Note: the PDK is modified. The flow below ran on ASAP7 with modified .lib files, in which the cells' delays, pin capacitances and power were randomly rescaled. The results are therefore not those of the original ASAP7. The other PDK files (.lef, .gds, wire RC) are unchanged.

`config.mk`:
```
export PLATFORM = asap7
export DESIGN_NAME = des_iter_sequencer
export DESIGN_NICKNAME = d
export VERILOG_FILES = /design/src/rtl/des_iter_sequencer.sv
export SDC_FILE = /design/constraint.sdc
export NUM_CORES = 1
export LEC_CHECK = 0
export ABC_AREA = 1
export BC_NLDM_LIB_FILES = /design/modified/asap7sc7p5t_AO_RVT_FF_nldm_211120.lib /design/modified/asap7sc7p5t_INVBUF_RVT_FF_nldm_220122.lib /design/modified/asap7sc7p5t_OA_RVT_FF_nldm_211120.lib /design/modified/asap7sc7p5t_SIMPLE_RVT_FF_nldm_211120.lib /design/modified/asap7sc7p5t_SEQ_RVT_FF_nldm_220123.lib
export BUFFER_PORTS_ARGS = -buffer_cell BUFx2_ASAP7_75t_R
export CAP_MARGIN = 20
export CORE_MARGIN = 2.5
export CORE_UTILIZATION = 40
export CORNER = BC
export CTS_BUF_LIST = BUFx4_ASAP7_75t_R BUFx8_ASAP7_75t_R
export DETAILED_ROUTE_END_ITERATION = 8
export GPL_ROUTABILITY_DRIVEN = 0
export PLACE_DENSITY = 0.71
export SYNTH_ARGS = -nofsm -noshare
export SYNTH_HDL_FRONTEND = slang
export SYNTH_SLANG_ARGS = --single-unit
```
`constraint.sdc`:
```
# times in ps, capacitances in fF
create_clock -name clk -period 415 [get_ports clk]
set_input_delay 20.75 -clock clk [delete_from_list [all_inputs] [get_ports clk]]
set_output_delay 20.75 -clock clk [all_outputs]
set_load 10 [all_outputs]
```
`src/rtl/des_iter_sequencer.sv`:
```
// des_iter_sequencer: control and key-schedule wrapper for an iterative DES
// core. A single external round datapath is reused for every round; this
// block holds the L||R state and the C/D key halves, produces one round key
// per cycle (C/D rotation followed by PC-2), and handshakes on both sides.
// IP, FP and PC-1 are outside: block_in is post-IP, key_in is post-PC-1,
// and block_out is the pre-output R_n||L_n.
//
// Bit numbering follows FIPS 46-3: bit 1 is the MSB of each vector.
//
// Ports:
//   clk, rst_n             clock (rising edge), async active-low reset
//   in_valid/in_ready      job handshake; block_in, key_in, mode taken on accept
//   mode                   0 = encrypt, 1 = decrypt (decrypt only for 16 rounds)
//   block_in[63:0]         L0||R0
//   key_in[55:0]           C0||D0
//   rnd_in/rnd_key         state and round key driven to the round datapath
//   rnd_out                round datapath result {R, L^f(R,K)}, same cycle
//   out_valid/out_ready    result handshake; block_out held until accepted
//   block_out[63:0]        {R_n, L_n}
//   busy                   high while a job is running or awaiting output
//   round_idx[4:0]         rounds completed in the current job
module des_iter_sequencer #(
   parameter int NUM_ROUNDS = 16
) (
   input  logic        clk,
   input  logic        rst_n,
   input  logic        in_valid,
   output logic        in_ready,
   input  logic        mode,
   input  logic [63:0] block_in,
   input  logic [55:0] key_in,
   output logic [63:0] rnd_in,
   output logic [47:0] rnd_key,
   input  logic [63:0] rnd_out,
   output logic        out_valid,
   input  logic        out_ready,
   output logic [63:0] block_out,
   output logic        busy,
   output logic [4:0]  round_idx
);

   typedef enum logic [1:0] {IDLE, RUN, DONE} st_t;

   // PC-2 selection, entries are 1-based bit numbers of C||D.
   localparam logic [5:0] PC2 [48] = '{
      6'd14, 6'd17, 6'd11, 6'd24, 6'd1,  6'd5,  6'd3,  6'd28,
      6'd15, 6'd6,  6'd21, 6'd10, 6'd23, 6'd19, 6'd12, 6'd4,
      6'd26, 6'd8,  6'd16, 6'd7,  6'd27, 6'd20, 6'd13, 6'd2,
      6'd41, 6'd52, 6'd31, 6'd37, 6'd47, 6'd55, 6'd30, 6'd40,
      6'd51, 6'd45, 6'd33, 6'd48, 6'd44, 6'd49, 6'd39, 6'd56,
      6'd34, 6'd53, 6'd46, 6'd42, 6'd50, 6'd36, 6'd29, 6'd32
   };

   st_t         st_q, st_d;
   logic [63:0] state_q;
   logic [55:0] cd_q, cd_next;
   logic        mode_q;
   logic [4:0]  rnum;
   logic [1:0]  shamt;
   logic        short_rnd;

   function automatic logic [27:0] rot28(input logic [27:0] h, input logic [1:0] n,
                                         input logic right);
      logic [27:0] r;
      case (n)
         2'd1:    r = right ? {h[0], h[27:1]}   : {h[26:0], h[27]};
         2'd2:    r = right ? {h[1:0], h[27:2]} : {h[25:0], h[27:26]};
         default: r = h;
      endcase
      return r;
   endfunction

   // Shift for the round about to execute. Decrypt walks the encrypt schedule
   // backwards with right rotations; its first round reuses C0/D0 as-is,
   // since K16 sits at a cumulative shift of 28 (identity).
   always_comb begin
      rnum      = round_idx + 5'd1;
      short_rnd = (rnum == 5'd1) || (rnum == 5'd2) || (rnum == 5'd9) || (rnum == 5'd16);
      if (!mode_q)
         shamt = short_rnd ? 2'd1 : 2'd2;
      else if (rnum == 5'd1)
         shamt = 2'd0;
      else
         shamt = short_rnd ? 2'd1 : 2'd2;
      cd_next = {rot28(cd_q[55:28], shamt, mode_q), rot28(cd_q[27:0], shamt, mode_q)};
   end

   always_comb begin
      rnd_key = '0;
      for (int i = 0; i < 48; i++)
         rnd_key[47-i] = cd_next[6'd56 - PC2[i]];
   end

   assign rnd_in = state_q;

   always_comb begin
      st_d      = st_q;
      in_ready  = 1'b0;
      out_valid = 1'b0;
      busy      = 1'b0;
      block_out = '0;
      case (st_q)
         IDLE: begin
            in_ready = 1'b1;
            if (in_valid) st_d = RUN;
         end
         RUN: begin
            busy = 1'b1;
            if (round_idx == 5'(NUM_ROUNDS - 1)) st_d = DONE;
         end
         DONE: begin
            busy      = 1'b1;
            out_valid = 1'b1;
            block_out = {state_q[31:0], state_q[63:32]};
            if (out_ready) st_d = IDLE;
         end
         default: st_d = IDLE;
      endcase
   end

   always_ff @(posedge clk or negedge rst_n) begin
      if (!rst_n) begin
         st_q      <= IDLE;
         state_q   <= '0;
         cd_q      <= '0;
         mode_q    <= 1'b0;
         round_idx <= '0;
      end else begin
         st_q <= st_d;
         case (st_q)
            IDLE: if (in_valid) begin
               state_q   <= block_in;
               cd_q      <= key_in;
               mode_q    <= mode;
               round_idx <= '0;
            end
            RUN: begin
               state_q   <= rnd_out;
               cd_q      <= cd_next;
               round_idx <= round_idx + 5'd1;
            end
            DONE: if (out_ready) round_idx <= '0;
            default: ;
         endcase
      end
   end

endmodule

```
`asap7_excerpts/config.mk`:
```
# Excerpt of asap7/config.mk
# A value set with ?= is a default, which the design's own settings replace.
export DONT_USE_CELLS          = *x1p*_ASAP7* *xp*_ASAP7*
export DONT_USE_CELLS          += SDF* ICG*
export IO_PLACER_H             ?= M4
export IO_PLACER_V             ?= M5
export PLACE_DENSITY ?= 0.60
export MIN_ROUTING_LAYER       ?= M2
export MIN_CLK_ROUTING_LAYER   ?= M4
export MAX_ROUTING_LAYER       ?= M7
```
`asap7_excerpts/tech.lef`:
```
# Excerpt of asap7/lef/asap7_tech_1x_201209.lef
LAYER M2
  TYPE ROUTING ;
  DIRECTION HORIZONTAL ;
  WIDTH 0.018 ;
  PITCH 0.045 0.036 ;
END M2
LAYER M3
  TYPE ROUTING ;
  DIRECTION VERTICAL ;
  PITCH 0.036 ;
  WIDTH 0.018 ;
END M3
LAYER M4
  TYPE ROUTING ;
  DIRECTION HORIZONTAL ;
  PITCH 0.048 ;
  WIDTH 0.024 ;
END M4
LAYER M5
  TYPE ROUTING ;
  DIRECTION VERTICAL ;
  PITCH 0.048 ;
  WIDTH 0.024 ;
END M5
LAYER M6
  TYPE ROUTING ;
  DIRECTION HORIZONTAL ;
  PITCH 0.064 ;
  WIDTH 0.032 ;
END M6
LAYER M7
  TYPE ROUTING ;
  DIRECTION VERTICAL ;
  PITCH 0.064 ;
  WIDTH 0.032 ;
  TYPE ROUTING ;
  DIRECTION VERTICAL ;
END M7
# Excerpt of asap7/lef/asap7sc7p5t_28_R_1x_220121a.lef
SITE asap7sc7p5t
  CLASS CORE ;
  SIZE 0.054 BY 0.270 ;
END asap7sc7p5t
```
`asap7_excerpts/setRC.tcl`:
```
# Excerpt of asap7/setRC.tcl
# kohm/um and fF/um, for estimates until the routed wires are extracted.
set_layer_rc -layer M2 -resistance 4.62311E-02 -capacitance 1.84542E-01
set_layer_rc -layer M3 -resistance 3.63251E-02 -capacitance 1.53955E-01
set_layer_rc -layer M4 -resistance 2.03083E-02 -capacitance 1.89434E-01
set_layer_rc -layer M5 -resistance 1.93005E-02 -capacitance 1.71593E-01
set_layer_rc -layer M6 -resistance 1.18619E-02 -capacitance 1.76146E-01
set_layer_rc -layer M7 -resistance 1.25311E-02 -capacitance 1.47030E-01
set_wire_rc -signal -resistance 3.23151E-02 -capacitance 1.73323E-01
set_wire_rc -clock -resistance 5.13971E-02 -capacitance 1.44549E-01
```
`asap7_excerpts/modified/cells.lib`:
```
/* modified .lib: these are not the original PDK's values */
/* Excerpt of the modified library that the flow read. Cells: for some kinds of gate, the type with
   the most instances after synthesis of run 1. Some cells of the worst setup path after synthesis
   of run 1 are included. Delay tables are given for some arcs of that path, cut to the rows and
   columns near its slews and loads. The other tables are samples, cut to their first index points.
   Units and nominal conditions, the same in each file, are given once. Everything else is left out.
   */
/* /design/modified/asap7sc7p5t_AO_RVT_FF_nldm_211120.lib (modified) */
library (asap7sc7p5t_AO_RVT_FF_nldm_211120) {
  delay_model : table_lookup;
  capacitive_load_unit (1,ff);
  leakage_power_unit : "1pW";
  time_unit : "1ps";
  voltage_unit : "1V";
  input_threshold_pct_fall : 50;
  input_threshold_pct_rise : 50;
  nom_voltage : 0.77;
  output_threshold_pct_fall : 50;
  output_threshold_pct_rise : 50;
  slew_lower_threshold_pct_fall : 10;
  slew_lower_threshold_pct_rise : 10;
  slew_upper_threshold_pct_fall : 90;
  slew_upper_threshold_pct_rise : 90;
  lu_table_template (delay_template_7x7_x1) {
    variable_1 : input_net_transition;
    variable_2 : total_output_net_capacitance;
  }
  power_lut_template (power_template_7x7_x1) {
    variable_1 : input_transition_time;
    variable_2 : total_output_net_capacitance;
  }
  cell (AO21x1_ASAP7_75t_R) {
    area : 0.08748;
    leakage_power () {
      value : 104.979;
    }
    pin (Y) {
      direction : output;
      function : "(A1 * A2) + (B)";
      internal_power () {
        related_pin : "B";
        when : "(!A1 * !A2)";
        rise_power (power_template_7x7_x1) {
          index_1 ("5, 10");
          index_2 ("0.72, 1.44, 2.88");
          values ( \
            "0.105879, 0.11086, 0.115179", \
            "0.100795, 0.104893, 0.109364" \
          );
        }
      }
    }
    pin (A1) {
      direction : input;
      capacitance : 0.601408;
    }
    pin (A2) {
      direction : input;
      capacitance : 0.615148;
    }
    pin (B) {
      direction : input;
      capacitance : 0.615429;
    }
  }
  cell (AOI21x1_ASAP7_75t_R) {
    area : 0.11664;
    pin (Y) {
      direction : output;
      function : "(!A1 * !B) + (!A2 * !B)";
      timing () {
        related_pin : "A2";
        timing_sense : negative_unate;
        timing_type : combinational;
        cell_fall (delay_template_7x7_x1) {
          index_1 ("20, 40");
          index_2 ("0.36, 0.72, 1.44");
          values ( \
            "7.64262, 8.66985, 10.5492", \
            "9.24749, 10.529, 12.8953" \
          );
        }
      }
    }
    pin (A1) {
      direction : input;
      capacitance : 1.2026;
    }
    pin (A2) {
      direction : input;
      capacitance : 1.05708;
    }
    pin (B) {
      direction : input;
      capacitance : 1.20437;
    }
  }
}
/* /design/modified/asap7sc7p5t_INVBUF_RVT_FF_nldm_220122.lib (modified) */
library (asap7sc7p5t_INVBUF_RVT_FF_nldm_211120) {
  lu_table_template (delay_template_7x7_x1) {
    variable_1 : input_net_transition;
    variable_2 : total_output_net_capacitance;
  }
  cell (BUFx2_ASAP7_75t_R) {
    area : 0.0729;
    leakage_power () {
      value : 64.3642;
    }
    pin (Y) {
      direction : output;
      function : "A";
    }
    pin (A) {
      direction : input;
      capacitance : 0.68091;
    }
  }
  cell (BUFx3_ASAP7_75t_R) {
    area : 0.08748;
    pin (Y) {
      direction : output;
      function : "A";
      timing () {
        related_pin : "A";
        timing_sense : positive_unate;
        timing_type : combinational;
        cell_rise (delay_template_7x7_x1) {
          index_1 ("5, 10, 20");
          index_2 ("5.76, 11.52, 23.04");
          values ( \
            "20.6957, 27.4985, 40.6602", \
            "22.6104, 29.4035, 42.567", \
            "26.1048, 32.8429, 46.0108" \
          );
        }
      }
    }
    pin (A) {
      direction : input;
      capacitance : 0.818345;
    }
  }
  cell (BUFx4f_ASAP7_75t_R) {
    area : 0.11664;
    pin (Y) {
      direction : output;
      function : "A";
      timing () {
        related_pin : "A";
        timing_sense : positive_unate;
        timing_type : combinational;
        cell_rise (delay_template_7x7_x1) {
          index_1 ("20, 40, 80");
          index_2 ("2.88, 5.76, 11.52, 23.04");
          values ( \
            "21.1373, 24.0832, 29.3266, 39.2952", \
            "25.6489, 28.6911, 34.0508, 44.0554", \
            "31.5301, 34.6953, 40.0817, 50.1294" \
          );
        }
      }
    }
    pin (A) {
      direction : input;
      capacitance : 1.28614;
    }
  }
  cell (INVx1_ASAP7_75t_R) {
    area : 0.04374;
    leakage_power () {
      value : 37.5086;
    }
    pin (Y) {
      direction : output;
      function : "!A";
      timing () {
        related_pin : "A";
        timing_sense : negative_unate;
        timing_type : combinational;
        cell_rise (delay_template_7x7_x1) {
          index_1 ("5, 10, 20");
          index_2 ("1.44, 2.88");
          values ( \
            "5.82654, 8.96965", \
            "7.19338, 10.3223", \
            "9.47477, 13.1809" \
          );
        }
      }
    }
    pin (A) {
      direction : input;
      capacitance : 0.642693;
    }
  }
}
/* /design/modified/asap7sc7p5t_OA_RVT_FF_nldm_211120.lib (modified) */
library (asap7sc7p5t_OA_RVT_FF_nldm_211120) {
  lu_table_template (delay_template_7x7_x1) {
    variable_1 : input_net_transition;
    variable_2 : total_output_net_capacitance;
  }
  cell (OAI21x1_ASAP7_75t_R) {
    area : 0.11664;
    leakage_power () {
      value : 104.395;
    }
    pin (Y) {
      direction : output;
      function : "(!A1 * !A2) + (!B)";
      timing () {
        related_pin : "A1";
        timing_sense : negative_unate;
        timing_type : combinational;
        cell_fall (delay_template_7x7_x1) {
          index_1 ("10, 20");
          index_2 ("0.72, 1.44, 2.88");
          values ( \
            "7.35621, 9.26974, 12.6821", \
            "8.54809, 10.7228, 14.6118" \
          );
        }
      }
    }
    pin (A1) {
      direction : input;
      capacitance : 1.17725;
    }
    pin (A2) {
      direction : input;
      capacitance : 1.02497;
    }
    pin (B) {
      direction : input;
      capacitance : 1.30995;
    }
  }
}
/* /design/modified/asap7sc7p5t_SIMPLE_RVT_FF_nldm_211120.lib (modified) */
library (asap7sc7p5t_SIMPLE_RVT_FF_nldm_250407) {
  lu_table_template (delay_template_7x7) {
    variable_1 : input_net_transition;
    variable_2 : total_output_net_capacitance;
  }
  power_lut_template (power_template_7x7) {
    variable_1 : input_transition_time;
    variable_2 : total_output_net_capacitance;
  }
  cell (AND3x1_ASAP7_75t_R) {
    area : 0.08748;
    cell_leakage_power : 87.6959;
    leakage_power () {
      value : 87.6959;
    }
    pin (Y) {
      direction : output;
      function : "(A * B * C)";
      timing () {
        related_pin : "A";
        timing_sense : positive_unate;
        timing_type : combinational;
        cell_rise (delay_template_7x7) {
          index_1 ("5, 10, 20");
          index_2 ("0.72, 1.44, 2.88");
          values ( \
            "22.1275, 25.7238, 31.8646", \
            "23.8915, 27.4678, 33.5991", \
            "27.3883, 30.9833, 37.134" \
          );
        }
      }
    }
    pin (A) {
      direction : input;
      capacitance : 0.744787;
    }
    pin (B) {
      direction : input;
      capacitance : 0.69819;
    }
    pin (C) {
      direction : input;
      capacitance : 0.735775;
    }
  }
  cell (NAND2x1_ASAP7_75t_R) {
    area : 0.08748;
    cell_leakage_power : 74.4833;
    leakage_power () {
      value : 74.4833;
    }
    pin (Y) {
      direction : output;
      function : "(!A) + (!B)";
      internal_power () {
        related_pin : "B";
        rise_power (power_template_7x7) {
          index_1 ("5, 10");
          index_2 ("0.72, 1.44, 2.88");
          values ( \
            "0.212373, 0.232193, 0.250327", \
            "0.193697, 0.210893, 0.230893" \
          );
        }
      }
    }
    pin (A) {
      direction : input;
      capacitance : 1.25162;
    }
    pin (B) {
      direction : input;
      capacitance : 1.25344;
    }
  }
  cell (NAND2x2_ASAP7_75t_R) {
    area : 0.1458;
    pin (Y) {
      direction : output;
      function : "(!A) + (!B)";
      timing () {
        related_pin : "B";
        timing_sense : negative_unate;
        timing_type : combinational;
        cell_rise (delay_template_7x7) {
          index_1 ("10, 20, 40");
          index_2 ("1.44, 2.88");
          values ( \
            "7.28913, 9.23855", \
            "9.35668, 11.9276", \
            "12.393, 15.7348" \
          );
        }
      }
    }
    pin (A) {
      direction : input;
      capacitance : 2.43494;
    }
    pin (B) {
      direction : input;
      capacitance : 2.57724;
    }
  }
  cell (NOR2x1_ASAP7_75t_R) {
    area : 0.08748;
    cell_leakage_power : 39.9094;
    leakage_power () {
      value : 39.9094;
    }
    pin (Y) {
      direction : output;
      function : "(!A * !B)";
      timing () {
        related_pin : "A";
        timing_sense : negative_unate;
        timing_type : combinational;
        cell_rise (delay_template_7x7) {
          index_1 ("5, 10, 20");
          index_2 ("0.72, 1.44, 2.88");
          values ( \
            "10.5712, 13.5144, 19.2709", \
            "12.47, 15.5072, 21.2925", \
            "14.9163, 18.5374, 24.9659" \
          );
        }
      }
    }
    pin (A) {
      direction : input;
      capacitance : 1.15481;
    }
    pin (B) {
      direction : input;
      capacitance : 1.17044;
    }
  }
  cell (OR4x1_ASAP7_75t_R) {
    area : 0.10206;
    cell_leakage_power : 62.144;
    leakage_power () {
      value : 62.144;
    }
    pin (Y) {
      direction : output;
      function : "(A) + (B) + (C) + (D)";
      timing () {
        related_pin : "A";
        timing_sense : positive_unate;
        timing_type : combinational;
        cell_rise (delay_template_7x7) {
          index_1 ("5, 10");
          index_2 ("0.72, 1.44");
          values ( \
            "10.6732, 12.877", \
            "12.1983, 14.4047" \
          );
        }
      }
    }
    pin (A) {
      direction : input;
      capacitance : 0.597806;
    }
    pin (B) {
      direction : input;
      capacitance : 0.558417;
    }
    pin (C) {
      direction : input;
      capacitance : 0.557224;
    }
    pin (D) {
      direction : input;
      capacitance : 0.573703;
    }
  }
  cell (TIEHIx1_ASAP7_75t_R) {
    area : 0.04374;
    cell_leakage_power : 0.873494;
    leakage_power () {
      value : 0.873494;
    }
    pin (H) {
      direction : output;
      function : "1";
    }
  }
}
/* /design/modified/asap7sc7p5t_SEQ_RVT_FF_nldm_220123.lib (modified) */
library (asap7sc7p5t_SEQ_RVT_FF_nldm_220123) {
  lu_table_template (delay_template_7x7) {
    variable_1 : input_net_transition;
    variable_2 : total_output_net_capacitance;
  }
  power_lut_template (passive_power_template_7x1) {
    variable_1 : input_transition_time;
  }
  cell (DFFASRHQNx1_ASAP7_75t_R) {
    area : 0.37908;
    leakage_power () {
      value : 131.563;
    }
    pin (QN) {
      direction : output;
      function : "IQN";
      timing () {
        related_pin : "CLK";
        timing_sense : non_unate;
        timing_type : rising_edge;
        cell_rise (delay_template_7x7) {
          index_1 ("5, 10, 20");
          index_2 ("2.88, 5.76, 11.52");
          values ( \
            "49.5468, 59.9022, 77.5176", \
            "51.1817, 61.5351, 79.1901", \
            "54.079, 64.4355, 82.0839" \
          );
        }
      }
    }
    pin (CLK) {
      direction : input;
      capacitance : 0.664161;
      internal_power () {
        when : "(!D * !RESETN * !SETN * !QN)";
        rise_power (passive_power_template_7x1) {
          index_1 ("5, 10");
          values ( \
            "0.24084, 0.237355" \
          );
        }
      }
    }
    pin (D) {
      direction : input;
      capacitance : 0.822926;
    }
    pin (RESETN) {
      direction : input;
      capacitance : 1.05984;
    }
    pin (SETN) {
      direction : input;
      capacitance : 1.53709;
    }
    ff (IQN,IQNN) {
      clear : "!SETN";
      clocked_on : "CLK";
      next_state : "!D";
      preset : "!RESETN";
    }
  }
}
```
Results with the modified .lib:
# Yosys cells after proc, flatten, opt, wreduce, memory -nomap -nowiden
# Cells that the tools add are included.
dict set report totals {
  reg_bits 128
  input_bits 189
  output_inout_bits 184
  elab_cells 56
}
dict set report classes {
  add_sub_neg 1
  eq_ne 13
  mux 24
  n_reduce_logical 12
}
# cell n
set ops {}
lappend ops {{$mux W64} 2}
lappend ops {{$pmux W64 S2} 1}
lappend ops {{$mux W28} 4}
lappend ops {{$pmux W28 S2} 2}
lappend ops {{$pmux W56 S2} 1}
lappend ops {{$mux W56} 1}
lappend ops {{$pmux W5 S3} 1}
lappend ops {{$mux W2} 6}
lappend ops {{$eq A5 B4 Y1 const B} 2}
lappend ops {{$mux W5} 2}
lappend ops {{$reduce_and A3 Y1} 3}
lappend ops {{$ne A2 B2 Y1 const B} 3}
lappend ops {{$pmux W2 S3} 1}
lappend ops {{$add A5 B1 Y5 const B} 1}
lappend ops {{$eq A5 B1 Y1 const B} 1}
lappend ops {{$eq A5 B2 Y1 const B} 1}
lappend ops {{$eq A5 B5 Y1 const B} 1}
lappend ops {{$eq A2 B1 Y1 const B} 2}
lappend ops {{$eq A2 B2 Y1 const B} 2}
lappend ops {{$reduce_and A2 Y1} 2}
lappend ops {{$logic_or A1 B1 Y1} 3}
lappend ops {{$mux W1} 3}
lappend ops {{$ne A3 B1 Y1 const B} 1}
lappend ops {{$reduce_bool A3 Y1} 1}
lappend ops {{other kinds (3)} 3}

# Longest topological paths before layout
# Gate-level depths: netlist of run 1.
dict set report depth {
  word_depth 11
  depth_mapped 13
  depth_no_buf 11
}

# Worst setup path after synthesis of run 1
# OpenSTA, ideal clock, no wires.
dict set report synth_timing {
  kind {reg2reg}
  startpoint {register round_idx[0]}
  endpoint {register cd_q[3]}
  setup_time_ps 16.1
  t_arrival_ps 276.0
  required_time_ps 398.9
  path_slack_ps 122.9
  path_stages_with_launch 13
  path_buffers 2
  period_less_slack_ps 292.1
  cell_sequence {DFFASRHQNx1 > INVx2 > NAND2x2 > OAI21x1 > NAND2x1 > NAND3x1 > INVx1 > BUFx3 > BUFx4f > AOI21x1 > NAND2x1 > OAI21x1 > NAND2x1}
}
dict set report synth_between {
  elab_chain_len 11
  elab_cells_between_ends 15
  classes_between {add/sub (1); eq/ne (6); mux (5); reduce/logical (3)}
}
# item line
set synth_rtl {}
lappend synth_rtl {{from (decl)} 39} ;# output logic [4:0] round_idx
lappend synth_rtl {{from (signal assigned)} 140} ;# round_idx <= round_idx + 5'd1;
lappend synth_rtl {{$add A5 B1 Y5 (*)} 77} ;# rnum = round_idx + 5'd1;
lappend synth_rtl {{$eq A5 B1 Y1 or $eq A5 B2 Y1 (tied branches)} {78, 81}}
lappend synth_rtl {{$logic_or A1 B1 Y1 (3 in series)} 78} ;# short_rnd = (rnum == 5'd1) || (rnum == 5'd2) || (rnum == 5'd9) || (rnum == 5'd16);
lappend synth_rtl {{$mux W2} {80, 84}}
lappend synth_rtl {{$mux W2} 81} ;# else if (rnum == 5'd1)
lappend synth_rtl {{$mux W2 (*)} 79} ;# if (!mode_q)
lappend synth_rtl {{$eq A2 B2 Y1 or $eq A2 B1 Y1 (tied branches)} 65} ;# case (n)
lappend synth_rtl {{$pmux W28 S2 (*)} 65}
lappend synth_rtl {{named net rnd_key[6]} 33} ;# output logic [47:0] rnd_key,
lappend synth_rtl {{$pmux W56 S2 (*)} 130} ;# case (st_q)
lappend synth_rtl {{to (signal assigned)} 133} ;# cd_q <= key_in;
lappend synth_rtl {{to (signal assigned)} 139} ;# cd_q <= cd_next;
lappend synth_rtl {{to (decl)} 56} ;# logic [55:0] cd_q, cd_next;
# The timed path passes the listed nets; every way through them passes the cells marked *.
# A chain may end at the register's enable or synchronous reset.

# Final worst setup path of run 1
dict set report layout_timing {
  startpoint {register round_idx[2]}
  endpoint {output port rnd_key[3]}
}
dict set report layout_between {
  elab_chain_len 10
  elab_cells_between_ends 14
  classes_between {add/sub (1); eq/ne (6); mux (4); reduce/logical (3)}
}
# item line
set layout_rtl {}
lappend layout_rtl {{$add A5 B1 Y5 (*)} 77}
lappend layout_rtl {{$eq A5 B1 Y1 or $eq A5 B2 Y1 (tied branches)} {78, 81}}
lappend layout_rtl {{$logic_or A1 B1 Y1 (3 in series)} 78}
lappend layout_rtl {{$mux W2} {80, 84}}
lappend layout_rtl {{$mux W2} 81}
lappend layout_rtl {{$mux W2 (*)} 79}
lappend layout_rtl {{$eq A2 B2 Y1 or $eq A2 B1 Y1 (tied branches)} 65}
lappend layout_rtl {{$pmux W28 S2 (*)} 65}
lappend layout_rtl {{to (decl)} 33}
# Every way passes the cells marked *; elsewhere a longest branch is shown, timed or not.

# The excerpt's cells in the synthesized netlist of run 1
# cell_type n area_um2
set synth_cells_by_type {}
lappend synth_cells_by_type {INVx1 337 14.740}
lappend synth_cells_by_type {NAND2x1 294 25.719}
lappend synth_cells_by_type {AO21x1 272 23.795}
lappend synth_cells_by_type {DFFASRHQNx1 128 48.522}
lappend synth_cells_by_type {OAI21x1 121 14.113}
lappend synth_cells_by_type {BUFx2 96 6.998}
lappend synth_cells_by_type {AOI21x1 59 6.882}
lappend synth_cells_by_type {OR4x1 49 5.001}
lappend synth_cells_by_type {NAND2x2 19 2.770}
lappend synth_cells_by_type {BUFx3 7 0.612}
lappend synth_cells_by_type {BUFx4f 6 0.700}
lappend synth_cells_by_type {NOR2x1 2 0.175}
lappend synth_cells_by_type {AND3x1 1 0.087}
lappend synth_cells_by_type {TIEHIx1 1 0.044}
lappend synth_cells_by_type {{types not in the excerpt (11)} 93 10.556}
lappend synth_cells_by_type {total 1485 160.715}

# Worst setup path after synthesis of run 1, arc by arc
# OpenSTA, ideal clock, no wires.
dict set report synth_path_start {
  kind {reg2reg}
  launch_clock_arrival_ps 0.0
}
# cell_type arc edges input_slew_ps load_fF cell_delay_ps
set synth_path_arcs {}
lappend synth_path_arcs {DFFASRHQNx1 {CLK to QN} {rise to rise} 0.0 6.05 59.1}
lappend synth_path_arcs {INVx2 {A to Y} {rise to fall} 48.6 15.04 27.3}
lappend synth_path_arcs {NAND2x2 {B to Y} {fall to rise} 37.2 2.42 14.2}
lappend synth_path_arcs {OAI21x1 {A1 to Y} {rise to fall} 17.1 2.47 13.0}
lappend synth_path_arcs {NAND2x1 {B to Y} {fall to rise} 30.2 2.83 18.3}
lappend synth_path_arcs {NAND3x1 {A to Y} {rise to fall} 22.3 0.64 7.1}
lappend synth_path_arcs {INVx1 {A to Y} {fall to rise} 10.5 1.50 7.4}
lappend synth_path_arcs {BUFx3 {A to Y} {rise to rise} 9.6 11.01 28.7}
lappend synth_path_arcs {BUFx4f {A to Y} {rise to rise} 31.9 10.56 31.3}
lappend synth_path_arcs {AOI21x1 {A2 to Y} {rise to fall} 24.8 1.25 10.6}
lappend synth_path_arcs {NAND2x1 {B to Y} {fall to rise} 14.8 11.02 34.2}
lappend synth_path_arcs {OAI21x1 {A2 to Y} {rise to fall} 65.1 1.25 15.2}
lappend synth_path_arcs {NAND2x1 {B to Y} {fall to rise} 20.4 0.82 9.7}
dict set report synth_path_end {
  t_arrival_ps 276.0
  required_time_ps 398.9
  path_slack_ps 122.9
}

Results with the modified .lib:
==> results.yml, run 1 <==
routing:
  dr.pass1.iters: 4
  avgRoutedWirePerCell_um: 2.25
  drt-m2-wl_um: 1840
  vias_per_cell: 6.67
  wl_m4_um: 1010
  drcViolationCount: 0
  wl_m3_um: 2520
  drt-total-wl_um: 5590
  antenna_left: 0
  drt_iter0_markers: 350
  vias: 16500
yosys:
  synth_ff_type: "DFFASRHQNx1"
  synth.most_common_cell: "INVx1"
  synth_seq_cells: 128
  synth_cells: 1485
  yosysTopAreaCell: "DFFASRHQNx1"
  synth_cell_type_count: 25
  synthArstFlopShare_pct: 100
  yosysWarningCount: 1
  synth.top_cell.area_share_pct: 30.2
  synth_area_um2: 161
  ys_seq_area_share_pct: 30.2
  avgSynthCellArea_um2: 0.108
  synth_common_cells: "INVx1, NAND2x1, AO21x1"
  ys_top_cells_by_area: "DFFASRHQNx1, NAND2x1, AO21x1, INVx1, OAI21x1"
pwr:
  max-vdd-ir-drop_mv: 11.7
  power_density_nw_per_um2: 27900
  p_leak_nw: 116
  power_mw: 6.33
die:
  die_w_um: 25.0
  rows: 73
  io_pins: 373
  start_util_pct: 40.8
  dieArea_um2: 627
  fp.dieH_um: 25.0
  fp.coreArea_um2: 394
timing:
  finalWorstSetupSlack_ps: 10.9
  relSlewSlack_pct: 39.4
  slew_viol_final: 0
  setup_tns_ps: 0
  worst_slew_pin_slew_ps: 194
  finalSetupViolCount: 0
  period_minus_slack_ps: 404
  fin_skew_ps: 7.01
  fmax_mhz: 2470
  rsz0062_at_grt: "no"
  final.period_utilization_pct: 97.4
  finalHoldViolCount: 0
place:
  post-dp-hpwl_um: 3920
  dp.cells: 2049
  dp_slack_ps: 93.5
  portBuffers: 372
grt:
  grt_pass1_vias: 15100
  overflow: 0
  grt_usage_pct: 10.4
  grt_pass1_wl_um: 8380
  grt_max_degree: 115
worst_setup_path:
  reg2reg_to: "rnd_in[8]$_DFFE_PN0P_"
  critPathTopFamily: "buffers and inverters"
  cp-end-kind: "primary output"
  cp_cell_sequence: "INVx2, NAND2x1, INVx1, NAND3x1, NAND2x1, INVx1, AOI21x1, BUFx6f, NAND2x1, NAND2x1, BUFx2"
  cp-start-kind: "flip-flop"
  r2r-start: "st_q[0]$_DFFE_PN0P_"
  path_class: "reg2out"
  crit_buf_inv: 5
  rrSetupSlack_ps: 54
  crit_fanout: 34
  crit_top_cell: "NAND2x1"
  slowest_delay_ps: 57
  critical_path.startpoint: "round_idx[2]$_DFFE_PN0P_"
  r2r.worst_path.cells: 9
  arrival_ps: 383
  crit_required_ps: 394
  crit_slowest_cell: "DFFASRHQNx1"
  cp_num_cells: 11
cells_and_area:
  stdcell_count: 2480
  final_util_pct: 57.7
  layout-drive-gt1-share_pct: 40.3
  antenna_cells: 0
  nets: 2510
  area_growth_pct: 41.4
cts:
  clk_root_buffer_cell: "BUFx4"
  cts_max_level: 4
  insertion_delay_ps: 87
  clkSlewWorstSetupHoldPaths_ps: 22
  clock_path_buffers: 2
  cts_made_buffers: 17
  clock-sinks: 128
  cts_tree: "built"
job:
  drv_cap: 0
outcome:
  status: "finished, final reports clean"
min_path:
  min_path_type: "in2async"
-- layer usage --
metal | up-vias | track usage [%]
M3 | 1431 | 20.3
M5 | 2 | 2.60
M7 | - | 0
M2 | 8685 | 23.3
M6 | 0 | 0
M1 | 6251 | -
M4 | 169 | 4.69
-- per-stage QoR --
step	hold WS, ps	instance area [um^2]
2_1_floorplan	2.66	166
3_3_place_gp	44.7	192
3_5_place_dp	43.7	192
4_1_cts	0.00925	226
5_1_grt	0.0207	227
6_report	3.30	227
-- worst max-delay path by stage --
stage and endpoint:
6_report rnd_key[3], 5_1_grt rnd_key[20], 3_5_place_dp rnd_in[8]$_DFFE_PN0P_, 4_1_cts rnd_key[39], 2_1_floorplan cd_q[3]$_DFFE_PN0P_, 3_3_place_gp rnd_in[8]$_DFFE_PN0P_
-- placed cells by master (no fill, tap or decap) --
master	count
NAND3x1	2
OAI21x1	121
BUFx24	2
OR2x2	1
AO32x1	3
INVx1	334
INVx4	1
NOR2x2	1
BUFx2	766
CKINVDCx6p67	1
TIEHIx1	128
AND3x1	1
NAND2x1	293
AO21x1	272
OA211x2	64
INVx5	6
BUFx8	17
NOR2x1	2
INVx3	3
CKINVDCx5p33	2
DFFASRHQNx1	128
BUFx3	19
OA21x2	9
INVx2	13
OR3x1	1
NAND2x2	20
OR4x1	49
BUFx4	2
BUFx6f	14
AOI21x1	59
-- registers in the layout (all words and copies together) (netlist names) --
register / count
rnd_in: 64
mode_q: 1
st_q: 2
round_idx: 5
cd_q: 56
-- final cells by class --
cell class                 instances  area, um^2
fill                            1938         167
multi-input combinational        898        88.0
timing repair buffer             803        60.7
sequential                       128        48.5
inverter                         345        15.3
tie                              128        5.60
tap                              146        4.26
clock buffer                      17        2.90
clock inverter                    15        2.00
-- logic make-up after synthesis --
logic type | Yosys count | synth area share (%)
AND/OR/NAND/NOR | 370 | 21.4
buffers and inverters | 458 | 15.1
other | 1 | 0.0272
AO/OA/AOI/OAI | 528 | 33.3
flip-flops | 128 | 30.2
-- worst register-to-register path: stages (launching register included) --
cell,delay [ps]
DFFASRHQNx1,58
INVx2,12
BUFx6f,23
BUFx24,32
BUFx24,93
AO21x1,52
OA211x2,31
BUFx2,20
AO21x1,17
BUFx2,19
-- timing repair --
item | 4_1_cts | 5_1_grt
hold buffers | 393 | 3
hold endpoints to repair | 174 | 3
endpoints found under the setup margin | 0 | 32
setup buffers | 0 | 1
-- where the power goes --
part / switching (mW) / internal [mW]
clock network: 0.254 / 0.188
logic: 3.52 / 1.62
registers: 0.143 / 0.611
Note: power is estimated with default switching activity, not from simulation.
==> inputs of run 2 (changes only) <==
--- a/config.mk
+++ b/config.mk
@@ -9,13 +9,15 @@
 export BC_NLDM_LIB_FILES = /design/modified/asap7sc7p5t_AO_RVT_FF_nldm_211120.lib /design/modified/asap7sc7p5t_INVBUF_RVT_FF_nldm_220122.lib /design/modified/asap7sc7p5t_OA_RVT_FF_nldm_211120.lib /design/modified/asap7sc7p5t_SIMPLE_RVT_FF_nldm_211120.lib /design/modified/asap7sc7p5t_SEQ_RVT_FF_nldm_220123.lib
 export BUFFER_PORTS_ARGS = -buffer_cell BUFx2_ASAP7_75t_R
 export CAP_MARGIN = 20
+export CELL_PAD_IN_SITES_DETAIL_PLACEMENT = 1
+export CELL_PAD_IN_SITES_GLOBAL_PLACEMENT = 1
 export CORE_MARGIN = 2.5
 export CORE_UTILIZATION = 40
 export CORNER = BC
-export CTS_BUF_LIST = BUFx4_ASAP7_75t_R BUFx8_ASAP7_75t_R
+export CTS_BUF_LIST = BUFx8_ASAP7_75t_R
 export DETAILED_ROUTE_END_ITERATION = 8
 export GPL_ROUTABILITY_DRIVEN = 0
-export PLACE_DENSITY = 0.71
+export PLACE_DENSITY = 0.89
 export SYNTH_ARGS = -nofsm -noshare
 export SYNTH_HDL_FRONTEND = slang
 export SYNTH_SLANG_ARGS = --single-unit
Results with the modified .lib:
==> run 2 against run 1 <==
  * Count of clock-buffer cells in the layout stayed put
  * Via count is 3.3% lower
  * Cell count is 8.7% lower
  * Maximum frequency is 0.94% higher
  * Sequential cell count stayed put
  * Clock power is 4% higher
  * Register-to-register slack better by 27 ps
  * Die area stayed put
  * Critical endpoint is now rnd_key[22]
  * Sequential power is 1% higher
  * Hold slack better by 2.2 ps
  * Critical path depth is 2 lower
  * Non-clock buffer count is 216 lower
==> results.yml, run 2 (synthesis results as in run 1) <==
worst_setup_path:
  crit_buf_inv: 3
  slowest_delay_ps: 69
  arrival_ps: 380
  path_class: "reg2out"
  crit_slowest_cell: "DFFASRHQNx1"
  critPathTopFamily: "simple AND/OR/NAND/NOR gates"
  cp-end-kind: "primary output"
  crit_top_cell: "NAND2x1"
  crit_fanout: 17
  cp-start-kind: "flip-flop"
  cp_cell_sequence: "NAND2x2, OR3x1, NAND2x1, INVx1, AOI21x1, BUFx6f, NAND2x1, NAND2x1, BUFx2"
  crit_required_ps: 394
timing:
  fmax_mhz: 2500
  rsz0062_at_grt: "no"
  fin_skew_ps: 6.37
  slew_viol_final: 0
  period_minus_slack_ps: 400
  finalHoldViolCount: 0
  finalWorstSetupSlack_ps: 14.6
  finalSetupViolCount: 0
  final.period_utilization_pct: 96.5
  worst_slew_pin_slew_ps: 285
  relSlewSlack_pct: 11.1
  setup_tns_ps: 0
die:
  io_pins: 373
  fp.dieH_um: 25.0
  die_w_um: 25.0
  start_util_pct: 40.8
  fp.coreArea_um2: 394
  dieArea_um2: 627
  rows: 73
min_path:
  min_path_type: "in2reg"
routing:
  drt-total-wl_um: 6170
  drt-m2-wl_um: 2060
  drcViolationCount: 0
  wl_m4_um: 957
  avgRoutedWirePerCell_um: 2.73
  vias: 16000
  wl_m3_um: 2890
  antenna_left: 0
  dr.pass1.iters: 4
  drt_iter0_markers: 279
  vias_per_cell: 7.06
place:
  post-dp-hpwl_um: 4260
  dp.cells: 2043
  portBuffers: 372
  place_area_um2: 192
  dp_slack_ps: 70.6
pwr:
  p_leak_nw: 108
  power_density_nw_per_um2: 29100
  max-vdd-ir-drop_mv: 11.3
  power_mw: 6.16
cts:
  cts_tree: "built"
  cts_made_buffers: 17
  insertion_delay_ps: 69
  clk_root_buffer_cell: "BUFx8"
  clkSlewWorstSetupHoldPaths_ps: 19
  clock-sinks: 128
  cts_max_level: 4
  clock_path_buffers: 2
cells_and_area:
  layout_commonest_cell: "BUFx2"
  area_growth_pct: 31.8
  final_area_um2: 212
  stdcell_count: 2264
  layout-drive-gt1-share_pct: 34.3
  layout_common_cells: "BUFx2, INVx1, NAND2x1"
  largest_reg_flops: 64
  antenna_cells: 0
  nets: 2294
grt:
  overflow: 0
  grt_pass1_wl_um: 9010
  grt_usage_pct: 11.4
  grt_max_degree: 115
  grt_pass1_vias: 15000
job:
  drv_cap: 0
outcome:
  status: "finished, final reports clean"
-- run 2: worst paths after layout --
kind / start / end / slack (ps) / cells after the start
max: round_idx[0]$_DFFE_PN0P_ / rnd_key[22] / 15 / 9
min: out_ready / st_q[1]$_DFFE_PN0P_ / 6 / 5
max reg2reg: st_q[1]$_DFFE_PN0P_ / rnd_in[14]$_DFFE_PN0P_ / 82 / 8
min reg2reg: rnd_in[10]$_DFFE_PN0P_ / rnd_in[10]$_DFFE_PN0P_ / 54 / 2
max in group asynchronous: rst_n / rnd_in[45]$_DFFE_PN0P_ / 269 / 4
min in group asynchronous: rst_n / cd_q[41]$_DFFE_PN0P_ / 8 / 3
-- run 2: cell type report --
class / instances / area (um^2)
fillers: 3164 / 182
multi-input cells: 898 / 88.0
flip-flops and latches: 128 / 48.5
repair buffers: 587 / 43.9
inverters: 345 / 15.3
tie cells: 128 / 5.60
well taps: 146 / 4.26
clock inverters: 15 / 3.25
clock buffers: 17 / 2.97
-- run 2: per-stage QoR --
step	hold slack [ps]	util, %
3_3_place_gp	43.5	48.7
2_1_floorplan	2.66	-
3_5_place_dp	43.9	48.7
5_1_grt	1.03	53.8
4_1_cts	0.142	53.8
6_report	5.52	53.8
-- run 2: worst reg2reg max path, stage delays in order, from the launching register on --
cell and delay (ps):
DFFASRHQNx1 65, NAND2x1 11, INVx2 8, NAND2x1 8
INVx1 11, NOR2x2 57, BUFx3 68, OA211x2 77
AO21x1 21
-- run 2: layer usage --
metal	part of all wire, %	track usage [%]
M2	33	24.3
M4	16	5.25
M5	4.2	2.96
M7	0	0
M6	0	0
M3	47	23.1
-- run 2: timing repair --
item | 4_1_cts | 5_1_grt
setup buffers | 0 | 1
setup endpoints to repair | 18 | 9
hold buffers | 188 | 0
endpoints found under the hold margin | 171 | 0
resized for setup | 3 | 2
-- run 2: report_power, final --
part / internal (mW) / switching [mW] / total (mW) / leakage [nW]
registers: 0.611 / 0.152 / 0.763 / 10.4
clock network: 0.195 / 0.267 / 0.461 / 3.41
logic: 1.43 / 3.51 / 4.94 / 94.0
total: 2.24 / 3.93 / 6.16 / 108
